==> src/rtl/m2v_side1_seq.sv <==
// Stage-1 macroblock sequencer.
// Holds the current macroblock header (CUR) that drives the stage-2 block
// container, plus a one-entry lookahead buffer (NXT) so the next header can
// be taken while the current one is still being walked block by block.
// Each block_start pulse advances through the six 8x8 blocks (0..5); after
// block 5 the sequencer either promotes NXT, bypasses a fresh header straight
// into CUR, or drops back to IDLE.
//
// Header handshake (mb_valid / mb_ready):
//   A header is transferred on a rising edge where mb_valid & mb_ready are
//   both high. mb_ready is purely a function of registered state
//   (~NXT_full), so it never depends on mb_valid in the same cycle. The
//   producer must hold the header fields stable while mb_valid is high and
//   mb_ready is low; a header is taken exactly once.
module m2v_side1_seq #(
    parameter int MVH_WIDTH = 16,
    parameter int MVV_WIDTH = 15,
    parameter int MBX_WIDTH = 6,
    parameter int MBY_WIDTH = 5
) (
    input  logic                 clk,
    input  logic                 reset,
    // header input handshake
    input  logic                 mb_valid,
    output logic                 mb_ready,
    input  logic [MVH_WIDTH-1:0] mb_mv_h,
    input  logic [MVV_WIDTH-1:0] mb_mv_v,
    input  logic [MBX_WIDTH-1:0] mb_x,
    input  logic [MBY_WIDTH-1:0] mb_y,
    input  logic                 mb_intra,
    input  logic [5:0]           mb_cbp,
    // stage-2 consumption strobe
    input  logic                 block_start,
    // registered stage-1 outputs
    output logic [MVH_WIDTH-1:0] s1_mv_h,
    output logic [MVV_WIDTH-1:0] s1_mv_v,
    output logic [MBX_WIDTH-1:0] s1_mb_x,
    output logic [MBY_WIDTH-1:0] s1_mb_y,
    output logic                 s1_mb_intra,
    output logic [2:0]           s1_block,
    output logic                 s1_coded,
    output logic                 s1_enable,
    output logic                 mb_done,
    // debug view of the sequencer state (0 = IDLE, 1 = ACTIVE)
    output logic                 dbg_state
);

    typedef enum logic {
        IDLE   = 1'b0,
        ACTIVE = 1'b1
    } state_e;

    // One macroblock header as stored in CUR and NXT.
    typedef struct packed {
        logic [MVH_WIDTH-1:0] mv_h;
        logic [MVV_WIDTH-1:0] mv_v;
        logic [MBX_WIDTH-1:0] x;
        logic [MBY_WIDTH-1:0] y;
        logic                 intra;
        logic [5:0]           cbp;
    } hdr_t;

    localparam logic [2:0] LAST_BLOCK = 3'd5;

    state_e     state_q, state_d;
    hdr_t       cur_q, cur_d;
    hdr_t       nxt_q, nxt_d;
    logic       nxt_full_q, nxt_full_d;
    logic [2:0] block_q, block_d;
    logic       coded_q, coded_d;
    logic       done_q, done_d;

    hdr_t       in_hdr;
    logic       accept;
    logic       last_block;
    logic       block_adv;
    logic       block_end;

    // Gather the incoming header fields into one record.
    always_comb begin
        in_hdr       = '0;
        in_hdr.mv_h  = mb_mv_h;
        in_hdr.mv_v  = mb_mv_v;
        in_hdr.x     = mb_x;
        in_hdr.y     = mb_y;
        in_hdr.intra = mb_intra;
        in_hdr.cbp   = mb_cbp;
    end

    assign mb_ready   = ~nxt_full_q;
    assign accept     = mb_valid & mb_ready;
    assign last_block = (block_q == LAST_BLOCK);
    assign block_adv  = (state_q == ACTIVE) & block_start & ~last_block;
    assign block_end  = (state_q == ACTIVE) & block_start & last_block;

    // Next-state logic: header intake, block walk and end-of-macroblock handoff.
    always_comb begin
        state_d    = state_q;
        cur_d      = cur_q;
        nxt_d      = nxt_q;
        nxt_full_d = nxt_full_q;
        block_d    = block_q;
        done_d     = 1'b0;

        case (state_q)
            IDLE: begin
                // block_start is meaningless without a header and is dropped.
                if (accept) begin
                    cur_d   = in_hdr;
                    block_d = 3'd0;
                    state_d = ACTIVE;
                end
            end

            ACTIVE: begin
                if (block_adv) begin
                    block_d = block_q + 3'd1;
                end

                if (block_end) begin
                    done_d = 1'b1;
                    if (nxt_full_q) begin
                        // Promote the buffered header; no gap on s1_enable.
                        cur_d      = nxt_q;
                        block_d    = 3'd0;
                        nxt_full_d = 1'b0;
                        // mb_ready is low whenever NXT is full, so this refill
                        // cannot fire today; it keeps NXT correct should
                        // mb_ready ever be allowed to look ahead.
                        if (accept) begin
                            nxt_d      = in_hdr;
                            nxt_full_d = 1'b1;
                        end
                    end else if (accept) begin
                        // NXT empty: the arriving header goes straight to CUR.
                        cur_d   = in_hdr;
                        block_d = 3'd0;
                    end else begin
                        // Nothing queued: park with the old header visible.
                        state_d = IDLE;
                    end
                end else if (accept) begin
                    nxt_d      = in_hdr;
                    nxt_full_d = 1'b1;
                end
            end

            default: begin
                state_d = IDLE;
            end
        endcase

        // Block 0 is cbp bit 5, block 5 is cbp bit 0; intra codes every block.
        coded_d = cur_d.intra | cur_d.cbp[LAST_BLOCK - block_d];
    end

    // State and output registers; reset empties both header slots.
    always_ff @(posedge clk or posedge reset) begin
        if (reset) begin
            state_q    <= IDLE;
            cur_q      <= '0;
            nxt_q      <= '0;
            nxt_full_q <= 1'b0;
            block_q    <= 3'd0;
            coded_q    <= 1'b0;
            done_q     <= 1'b0;
        end else begin
            state_q    <= state_d;
            cur_q      <= cur_d;
            nxt_q      <= nxt_d;
            nxt_full_q <= nxt_full_d;
            block_q    <= block_d;
            coded_q    <= coded_d;
            done_q     <= done_d;
        end
    end

    assign s1_mv_h     = cur_q.mv_h;
    assign s1_mv_v     = cur_q.mv_v;
    assign s1_mb_x     = cur_q.x;
    assign s1_mb_y     = cur_q.y;
    assign s1_mb_intra = cur_q.intra;
    assign s1_block    = block_q;
    assign s1_coded    = coded_q;
    assign s1_enable   = (state_q == ACTIVE);
    assign mb_done     = done_q;
    assign dbg_state   = state_q;

endmodule

==> config.mk <==
export PLATFORM = asap7
export DESIGN_NAME = m2v_side1_seq
export DESIGN_NICKNAME = d
export VERILOG_FILES = /design/src/rtl/m2v_side1_seq.sv
export SDC_FILE = /design/constraint.sdc
export NUM_CORES = 1
export LEC_CHECK = 0
export BUFFER_PORTS_ARGS = -buffer_cell BUFx4_ASAP7_75t_R
export CAP_MARGIN = 25
export CORE_MARGIN = 1
export CORE_UTILIZATION = 50
export CORNER = TC
export DETAILED_ROUTE_END_ITERATION = 10
export PLACE_DENSITY_LB_ADDON = 0.15
export SYNTH_ARGS = -nofsm -noshare
export SYNTH_HDL_FRONTEND = slang
export SYNTH_SLANG_ARGS = --single-unit
==> constraint.sdc <==
# times in ps, capacitances in fF
create_clock -name clk -period 460 [get_ports clk]
set_input_delay 115 -clock clk [delete_from_list [all_inputs] [get_ports clk]]
set_output_delay 115 -clock clk [all_outputs]
set_load 0.5 [all_outputs]
==> reports/results.txt, run 1 <==
Vias in the first global route: 4616
Share of the synthesized area in the top cell type: 53.3%
Final instance area: 89.6 um2
Initial core utilization: 51.7%
R2R setup slack: 93 ps
Mapped Avg Cell Area: 0.150 um2
Routed wire per std cell: 1.91 um
Final Cycle Share: 79.8%
Max Transition Viols Final: 0
TritonRoute pass-1 iters: 4
Wirelength, routed: 1420 um
Clock-pin slew of the registers on the worst-case setup and hold paths: 29 ps
Die W: 14.2 um
Rows: 44
Non-filler cells, final: 742
Fillers: 753
Ys Warns: 1
CP max FO: 38
CTS tree: done
Unrepaired setup endpoints after global routing: no
R2r worst-path depth: 4
CP max stage delay: 112 ps
Yosys cell types: 38
DRT iter0 DRCs: 163
Leak pwr: 61.8 nW
CTS Sinks: 105
RR Endpoint: nxt_q[33]
Mapped Cells: 496
Worst VDD drop: 2.82 mV
Period minus WS final: 367 ps
Status: complete, no violations
Final Wtd Congestion: 0.530
Hold path cells: 2
Flops & latches, synth: 105
Hold EP: nxt_q[0]
Final-report setup violation count: 0
Power per Cell Area: 13700 mW/mm2
Via density: 6.77
Post-synth top area cell: DFFASRHQNx1
ANT nets after route: 0
Worst setup SP type: register
Share of cells above drive strength 1: 38.2%
Worst EP arrival: 418 ps
Number of remaining DRC errors: 0
Critical path capture point type: register
Hold wc startpoint: nxt_q[0]
Crit path cell chain: NAND2x1 -> OR3x1 -> BUFx6f -> OA21x2
Setup TNS: 0 ps
First-pass GRT wire length: 2270 um
Hold_buf cts: 0
Synth async-reset ratio: 100%
Dpl cell area: 87.6 um2
Placed wire-length estimate: 985 um
Synth Flop Type: DFFASRHQNx1
Deepest clock path buffer count: 2
CP Class: register to register
N_diodes: 0
Synth top area cells: DFFASRHQNx1, AO222x2, OA21x2
Routed via count: 5022
Gr ovfl total: 0
Fmax: 2.72 GHz
Post-synthesis cell area: 74.6 um2
Gr usage total: 8.92%
Nets@finish: 702
CP required: 511 ps
Die Ht: 14.2 um
Clk root buf: BUFx4
Post-synthesis sequential area ratio: 53.3%
Final Hold Viols: 0
Core area: 144 um2
Max-cap viol count: 0
Clk Latency, worst-skew pair: 67 ps
Worst-Margin Slew: 142 ps
Most frequent cells in the layout: BUFx4, INVx1, DFFASRHQNx1, TIEHIx1, OA21x2
Post_cts resized: 0
Most common cell after layout, fill and taps aside: BUFx4
Total power: 1.23 mW
Rel. slew slack: 55.7%
Post-CTS setup buffers: 0
Placed Cells: 726
Die area: 202 um2
Area Growth Syn to Fin: 20.0%
Largest net degree at the start of global routing: 53
CTS buffer count: 9
Worst path slowest cell: DFFASRHQNx1
Port Buf Inserts: 103
Hold WC Path Type: register to register
Worst R2R Start: nxt_full_q
H-tree levels: 3
Min Hold Slack: 69.1 ps
Final Skew: 4.67 ps
I/O pins: 104
==> sequential cells by signal, indices dropped and copies added (netlist names) <==
signal and count:
mb_done 1, s1_coded 1, s1_mb_x 6, nxt_full_q 1
s1_block 3, cur_q 6, s1_mv_v 15, nxt_q 49
s1_mv_h 16, s1_mb_intra 1, s1_mb_y 5, dbg_state 1
==> metal layers <==
layer  wire [um]  share of wire [%]  GRT usage, %
M7             0                  0             0
M6             0                  0             0
M2           492                 35          20.1
M4           165                 12          3.39
M5            57                4.0          3.14
M3           699                 49          17.4
==> power by group <==
part	internal [mW]	total [mW]	switching, mW
Sequential	0.434	0.506	0.0726
Clock	0.0761	0.164	0.0881
Combinational	0.325	0.560	0.235
==> cell usage after synthesis (2+ instances only) <==
cell / instances
AND3x1: 9
BUFx2: 65
AO21x1: 8
BUFx6f: 3
NOR2x1: 3
DFFASRHQNx1: 105
BUFx3: 5
OAI21x1: 2
AO222x2: 46
OA22x2: 2
AND2x2: 2
OR3x1: 4
OR2x2: 2
OA211x2: 2
OR4x1: 2
NAND2x1: 51
OA21x2: 54
INVx2: 3
AND5x1: 3
INVx1: 106
AND4x2: 2
==> cell families (layout without fill, tap and decap cells) <==
group	after synthesis	after routing	synth area share, %
AOI/OAI and AO/OA	121	121	21.6
buffers and inverters	185	239	14.5
DFF	105	105	53.3
other	1	105	0.0586
and+or+nand+nor	84	84	10.4
==> metrics by stage <==
stage,utilization (%),setup WS (ps)
floorplan,-,65.5
global placement,60.7,90.2
detailed placement,60.7,86.7
CTS,62.1,100
global route,62.1,84.9
finish,62.1,92.8
==> layout make-up <==
| cell class | count | area [um2] | share of cell area (%) |
|---|---|---|---|
| Timing Repair Buffer | 112 | 11.7 | 13.1 |
| Tie cell | 105 | 4.59 | 5.13 |
| Clock buffer | 14 | 1.81 | 2.02 |
| Inverter | 111 | 5.00 | 5.58 |
| Clock inverter | 2 | 0.175 | 0.195 |
| Sequential cell | 105 | 39.8 | 44.4 |
| Multi-Input combinational cell | 205 | 23.9 | 26.7 |
| Tap cell | 88 | 2.57 | 2.86 |
==> worst max-delay path by stage <==
| stage | startpoint | cells past startpoint | slack [ps] | end |
|---|---|---|---|---|
| 2_1_floorplan | reset | 1 | 66 | cur_q[0] |
| 5_1_grt | nxt_full_q | 4 | 85 | nxt_q[13] |
| 3_5_place_dp | block_start | 6 | 87 | s1_coded |
| 3_3_place_gp | block_start | 6 | 90 | s1_coded |
| 6_report | nxt_full_q | 4 | 93 | nxt_q[33] |
| 4_1_cts | nxt_full_q | 6 | 100 | s1_coded |
==> critical path, delay by kind of cell (launching register included) <==
family | cells | cell delay [ps]
AND/OR/NAND/NOR | 2 | 138
buffers and inverters | 1 | 52
flip-flops | 1 | 112
AO/OA/AOI/OAI | 1 | 34
(Power assumes the default switching activity.)
==> run 2, diff against run 1 <==
- clock period: 460 -> 330 ps (I/O delays scaled with it)
==> run 2 against run 1 <==
- global-route usage rose by 0.18 points
- clock skew barely moved
- setup slack got worse by 77 ps
- critical endpoint is now nxt_q[28]
- largest cell class unchanged
- highest routed layer unchanged
==> reports/results.txt, run 2 (synthesis results as in run 1) <==
CP required: 379 ps (-132 ps)
Clk root buf: BUFx4
Wirelength, routed: 1450 um (+2.2%)
Final Cycle Share: 95.2% (+15 points)
Port Buf Inserts: 103 (unchanged)
Worst setup SP type: register
Seq pwr share: 41.0% (about the same)
Unrepaired setup endpoints after global routing: no
Multi-input logic area: 23.9 um2 (unchanged)
Max-cap viol count: 0 (unchanged)
Die W: 14.2 um (unchanged)
Post-CTS setup buffers: 0 (unchanged)
Most frequent cell on the critical path: NAND2x1
Final instance area: 90.1 um2 (+0.55%)
Internal Power: 1.15 mW (+38%)
Placed wire-length estimate: 1030 um (+4.4%)
Share of cells above drive strength 1: 38.9% (+0.65 points)
Worst-Margin Slew: 133 ps (-8.16 ps)
Crit path cell chain: NAND2x1 -> BUFx3 -> OR3x1 -> BUFx10 -> NAND2x1 -> OA21x2
Fin worst setup slack: 15.7 ps (-77.1 ps)
Worst EP arrival: 363 ps (-55 ps)
CTS tree: done
Routed via count: 5154 (+2.6%)
CTS buffer count: 9 (unchanged)
Pre-CTS setup slack: 11.6 ps (-75.1 ps)
Max reg flops: 49 (unchanged)
Final Skew: 4.68 ps (+0.0105 ps)
CP max FO: 53 (+39%)
First-pass GRT wire length: 2350 um (+3.3%)
Clock share of power: 12.4% (-0.9 points)
Gr usage total: 9.09% (+0.18 points)
Leak pwr: 62.6 nW (+1.3%)
Post-Route Utilization: 62.4% (+0.34 points)
Core area: 144 um2 (unchanged)
Number of remaining DRC errors: 0 (unchanged)
Switching share of power: 32.6% (+0.37 points)
Largest Register: nxt_q
Switching Power: 0.557 mW (+41%)
Worst path slowest cell: DFFASRHQNx1
Area Growth Syn to Fin: 20.7%
Total power: 1.71 mW (+39%)
Fillers: 765 (+1.6%)
Die area: 202 um2 (unchanged)
Deepest clock path buffer count: 2 (unchanged)
DRT iter0 DRCs: 139 (-15%)
I/O pins: 104 (unchanged)
CP Class: register to register
Status: complete, no violations
Routed length on M3: 694 um (-0.72%)
Routed wire per std cell: 1.93 um (+1.2%)
R2R setup slack: 16 ps (-77 ps)
FF/Latch Area: 39.8 um2 (unchanged)
Power per Cell Area: 19000 mW/mm2 (+38%)
Fmax: 3.18 GHz (+17%)
ANT nets after route: 0 (unchanged)
Gr ovfl total: 0 (unchanged)
Period minus WS final: 314 ps (-52.9 ps)
Via density: 6.88 (+1.7%)
H-tree levels: 3 (unchanged)
Dpl cell area: 88.3 um2 (+0.77%)
Initial core utilization: 51.7% (unchanged)
Min Hold Slack: 40.9 ps (-28.1 ps)
Most common cell after layout, fill and taps aside: BUFx4
Final Hold Viols: 0 (unchanged)
CTS Sinks: 105 (unchanged)
Die Ht: 14.2 um (unchanged)
Hold_buf cts: 0 (unchanged)
Post_cts resized: 0 (unchanged)
Crit path buffers/inverters: 2 (+1)
Largest delay share family, worst path: flip-flops
Clock-pin slew of the registers on the worst-case setup and hold paths: 30 ps (about the same)
Hold WC Path Type: input pin to register
Largest net degree at the start of global routing: 54 (+1.9%)
CP max stage delay: 95 ps (-17 ps)
Final-report setup violation count: 0 (unchanged)
Max Transition Viols Final: 0 (unchanged)
Rows: 44 (unchanged)
Clk Latency, worst-skew pair: 67 ps (about the same)
Gate power share: 46.6% (+1.1 points)
Routed length on M2: 519 um (+5.5%)
Placed Cells: 733 (+0.96%)
Critical path capture point type: register
Rel. slew slack: 58.3% (+2.5 points)
Setup TNS: 0 ps (unchanged)
TritonRoute pass-1 iters: 4 (unchanged)
Routed wl M4: 156 um (-5.5%)
Nets@finish: 709 (+1.0%)
Worst VDD drop: 4.03 mV (+43%)
N_diodes: 0 (unchanged)
Final Wtd Congestion: 0.534 (+0.66%)
Vias in the first global route: 4870 (+5.5%)
Most frequent cells in the layout: BUFx4, INVx1, DFFASRHQNx1, TIEHIx1, OA21x2
Non-filler cells, final: 749 (+0.94%)
==> run 2: cell count changes in the layout (fill, tap and decap cells not counted), sizes merged <==
cell  delta
BUF      +6
INV      +1
==> run 2: worst paths after layout <==
| check | from | cells past startpoint | to |
|---|---|---|---|
| setup / recovery | nxt_full_q | 6 | nxt_q[28] |
| max in group asynchronous | reset | 3 | s1_mb_intra |
| hold reg to reg | nxt_q[36] | 2 | nxt_q[36] |
| hold / removal | mb_y[2] | 2 | nxt_q[9] |
| setup reg to reg | nxt_full_q | 6 | nxt_q[28] |
| min in group asynchronous | reset | 2 | nxt_q[5] |
==> run 2: per-layer routing <==
| layer | global-route usage [%] | vias up | part of all wire [%] |
|---|---|---|---|
| M2 | 21.3 | 2859 | 36 |
| M4 | 2.47 | 77 | 11 |
| M1 | - | 1828 | - |
| M3 | 17.5 | 390 | 48 |
| M6 | 0 | 0 | 0 |
| M5 | 3.58 | 0 | 5.2 |
| M7 | 0 | - | 0 |
==> run 2: power groups by stage <==
stage | Clock (mW) | Combinational, mW | Sequential [mW]
global route | 0.227 | 0.836 | 0.710
CTS | 0.215 | 0.799 | 0.701
detailed placement | 0 | 0.795 | 0.713
floorplan | 0 | 0.663 | 0.701
finish | 0.213 | 0.797 | 0.701
global placement | 0 | 0.787 | 0.710
==> run 2: layout make-up <==
| class | instances | share of cell area [%] |
|---|---|---|
| Tie cell | 105 | 5.10 |
| Clock inverter | 3 | 0.291 |
| Clock buffer | 13 | 1.72 |
| Sequential cell | 105 | 44.2 |
| Inverter | 111 | 5.55 |
| Tap cell | 88 | 2.85 |
| Multi-Input combinational cell | 205 | 26.6 |
| Timing Repair Buffer | 119 | 13.7 |
==> run 2: worst reg2reg max path, stage by stage, from the launching register on <==
cell and delay [ps]:
DFFASRHQNx1 95, NAND2x1 26, BUFx3 28, OR3x1 39, BUFx10 36, NAND2x1 49, OA21x2 25
==> run 3, diff against run 2 <==
- CORE_MARGIN: 1 -> 2
==> run 3 against run 2 <==
- combinational power is essentially flat
- flip-flop and latch count is the same
- non-clock buffer count shrank 1
- sequential share of layout area grew 0.21 points
- power shrank 1.1%
- global-route usage shrank 1.8 points
- via count shrank 2.2%
- clock power shrank 7%
- critical endpoint is now nxt_q[8]
- largest power group unchanged
- critical path depth shrank 1
==> reports/results.txt, run 3 (synthesis results as in run 1) <==
Via density: 6.75 (-1.9%)
Multi-input logic area: 23.9 um2 (unchanged)
ANT nets after route: 0 (unchanged)
Routed wire per std cell: 2.11 um (+9.1%)
Die Ht: 16.2 um (+14%)
Routed via count: 5042 (-2.2%)
Switching share of power: 32.6% (about the same)
Max reg flops: 49 (unchanged)
Max Transition Viols Final: 0 (unchanged)
Gr usage total: 7.28% (-1.8 points)
Worst EP arrival: 368 ps (+5 ps)
Fmax: 3.15 GHz (-0.92%)
H-tree levels: 3 (unchanged)
FF/Latch Area: 39.8 um2 (unchanged)
TritonRoute pass-1 iters: 4 (unchanged)
Critical path capture point type: register
First-pass GRT wire length: 2470 um (+5.1%)
Vias in the first global route: 4632 (-4.9%)
CP Class: register to register
Core area: 144 um2 (unchanged)
Period minus WS final: 317 ps (+2.91 ps)
Largest Register: nxt_q
Internal Power: 1.14 mW (-1.1%)
Power per Cell Area: 18900 mW/mm2 (-0.60%)
Worst VDD drop: 3.87 mV (-4.1%)
Post_cts resized: 0 (unchanged)
Placed wire-length estimate: 1120 um (+9.4%)
CTS buffer count: 9 (unchanged)
Final Wtd Congestion: 0.547 (+2.4%)
Die W: 16.2 um (+14%)
R2r worst-path depth: 5 (-1)
Worst-Margin Slew: 98.0 ps (-35.5 ps)
Initial core utilization: 51.7% (unchanged)
Seq pwr share: 41.3% (+0.3 points)
N_diodes: 0 (unchanged)
Post-Route Utilization: 62.1% (-0.29 points)
R2R setup slack: 13 ps (-3 ps)
Final Hold Viols: 0 (unchanged)
Gr ovfl total: 0 (unchanged)
Port Buf Inserts: 103 (unchanged)
Final Cycle Share: 96.1% (+0.88 points)
Setup TNS: 0 ps (unchanged)
Worst setup SP type: register
Leak pwr: 61.8 nW (-1.2%)
Rel. slew slack: 69.4% (+11 points)
Worst R2R Start: s1_block[0]
RR Endpoint: nxt_q[8]
Most common cell after layout, fill and taps aside: BUFx4
Max-cap viol count: 0 (unchanged)
CP max FO: 50 (-5.7%)
Final Skew: 5.59 ps (+0.909 ps)
Clock share of power: 11.7% (-0.7 points)
Most frequent cells in the layout: BUFx4, INVx1, DFFASRHQNx1, TIEHIx1, OA21x2
Number of remaining DRC errors: 0 (unchanged)
Switching Power: 0.551 mW (-1.0%)
Clock-pin slew of the registers on the worst-case setup and hold paths: 30 ps (about the same)
Nets@finish: 708 (-0.14%)
Post-CTS setup buffers: 0 (unchanged)
Fillers: 748 (-2.2%)
CTS Sinks: 105 (unchanged)
Wirelength, routed: 1570 um (+8.8%)
Deepest clock path buffer count: 2 (unchanged)
CP required: 381 ps (+2 ps)
Die area: 263 um2 (+30%)
Area Growth Syn to Fin: 20.1%
Final-report setup violation count: 0 (unchanged)
Clk Latency, worst-skew pair: 67 ps (about the same)
Status: complete, no violations
I/O pins: 104 (unchanged)
Unrepaired setup endpoints after global routing: no
Largest net degree at the start of global routing: 51 (-5.6%)
Share of cells above drive strength 1: 38.7% (-0.19 points)
Gate power share: 46.9% (+0.3 points)
Hold WC Path Type: input pin to asynchronous set/reset pin
CTS tree: done
Hold_buf cts: 0 (unchanged)
DRT iter0 DRCs: 137 (-1.4%)
Clk root buf: BUFx4
Rows: 44 (unchanged)
==> run 3: changes by cell type in the layout (fill, tap and decap cells not counted) <==
cell,previous run,this run
BUFx8,2,1
BUFx10,2,1
INVx4,4,1
BUFx2,1,2
INVx3,2,4
==> run 3: layout make-up <==
type / instances / share of cell area, %
flip-flops and latches: 105 / 44.4
multi-input cells: 205 / 26.7
repair buffers: 118 / 13.6
inverters: 111 / 5.58
tie cells: 105 / 5.12
well taps: 88 / 2.86
clock buffers: 13 / 1.61
clock inverters: 2 / 0.163
==> run 3: critical path, cell delays in order (launching register included) <==
cell and delay (ps):
DFFASRHQNx1 78, INVx2 32, AND4x2 54, OR3x1 35
BUFx6f 45, OA21x2 38
==> run 3: power by group through the flow <==
stage          sequential (mW)  combinational, mW  clock (mW)
2_1_floorplan            0.701              0.663           0
3_3_place_gp             0.709              0.787           0
3_5_place_dp             0.712              0.796           0
4_1_cts                  0.701              0.800       0.200
5_1_grt                  0.709              0.837       0.213
6_report                 0.700              0.795       0.198
==> run 3: layer usage <==
layer | track usage, % | part of all wire (%) | vias to the layer above | routed length, um
M1 | - | - | 1825 | -
M2 | 16.0 | 36 | 2788 | 569
M3 | 14.2 | 48 | 359 | 756
M4 | 2.65 | 11 | 70 | 170
M5 | 2.83 | 4.8 | 0 | 76
M6 | 0 | 0 | 0 | 0
M7 | 0 | 0 | - | 0
==> run 3: stage by stage <==
stage,hold slack (ps),setup WS [ps],total power [mW],area [um2],cells
global route,35.3,3.77,1.76,89.7,747
CTS,37.7,19.3,1.70,89.7,747
global placement,70.0,12.6,1.50,88.1,732
floorplan,68.6,30.7,1.36,79.2,600
finish,36.4,12.8,1.69,89.7,747
detailed placement,70.4,10.6,1.51,88.1,732
==> run 3: worst max-delay path by stage <==
stage / from / to / cells after the start
floorplan: mb_valid / s1_coded / 7
global placement: block_start / s1_coded / 7
finish: s1_block[0] / nxt_q[8] / 5
detailed placement: block_start / s1_coded / 7
CTS: nxt_full_q / s1_coded / 6
global route: s1_block[0] / nxt_q[2] / 5
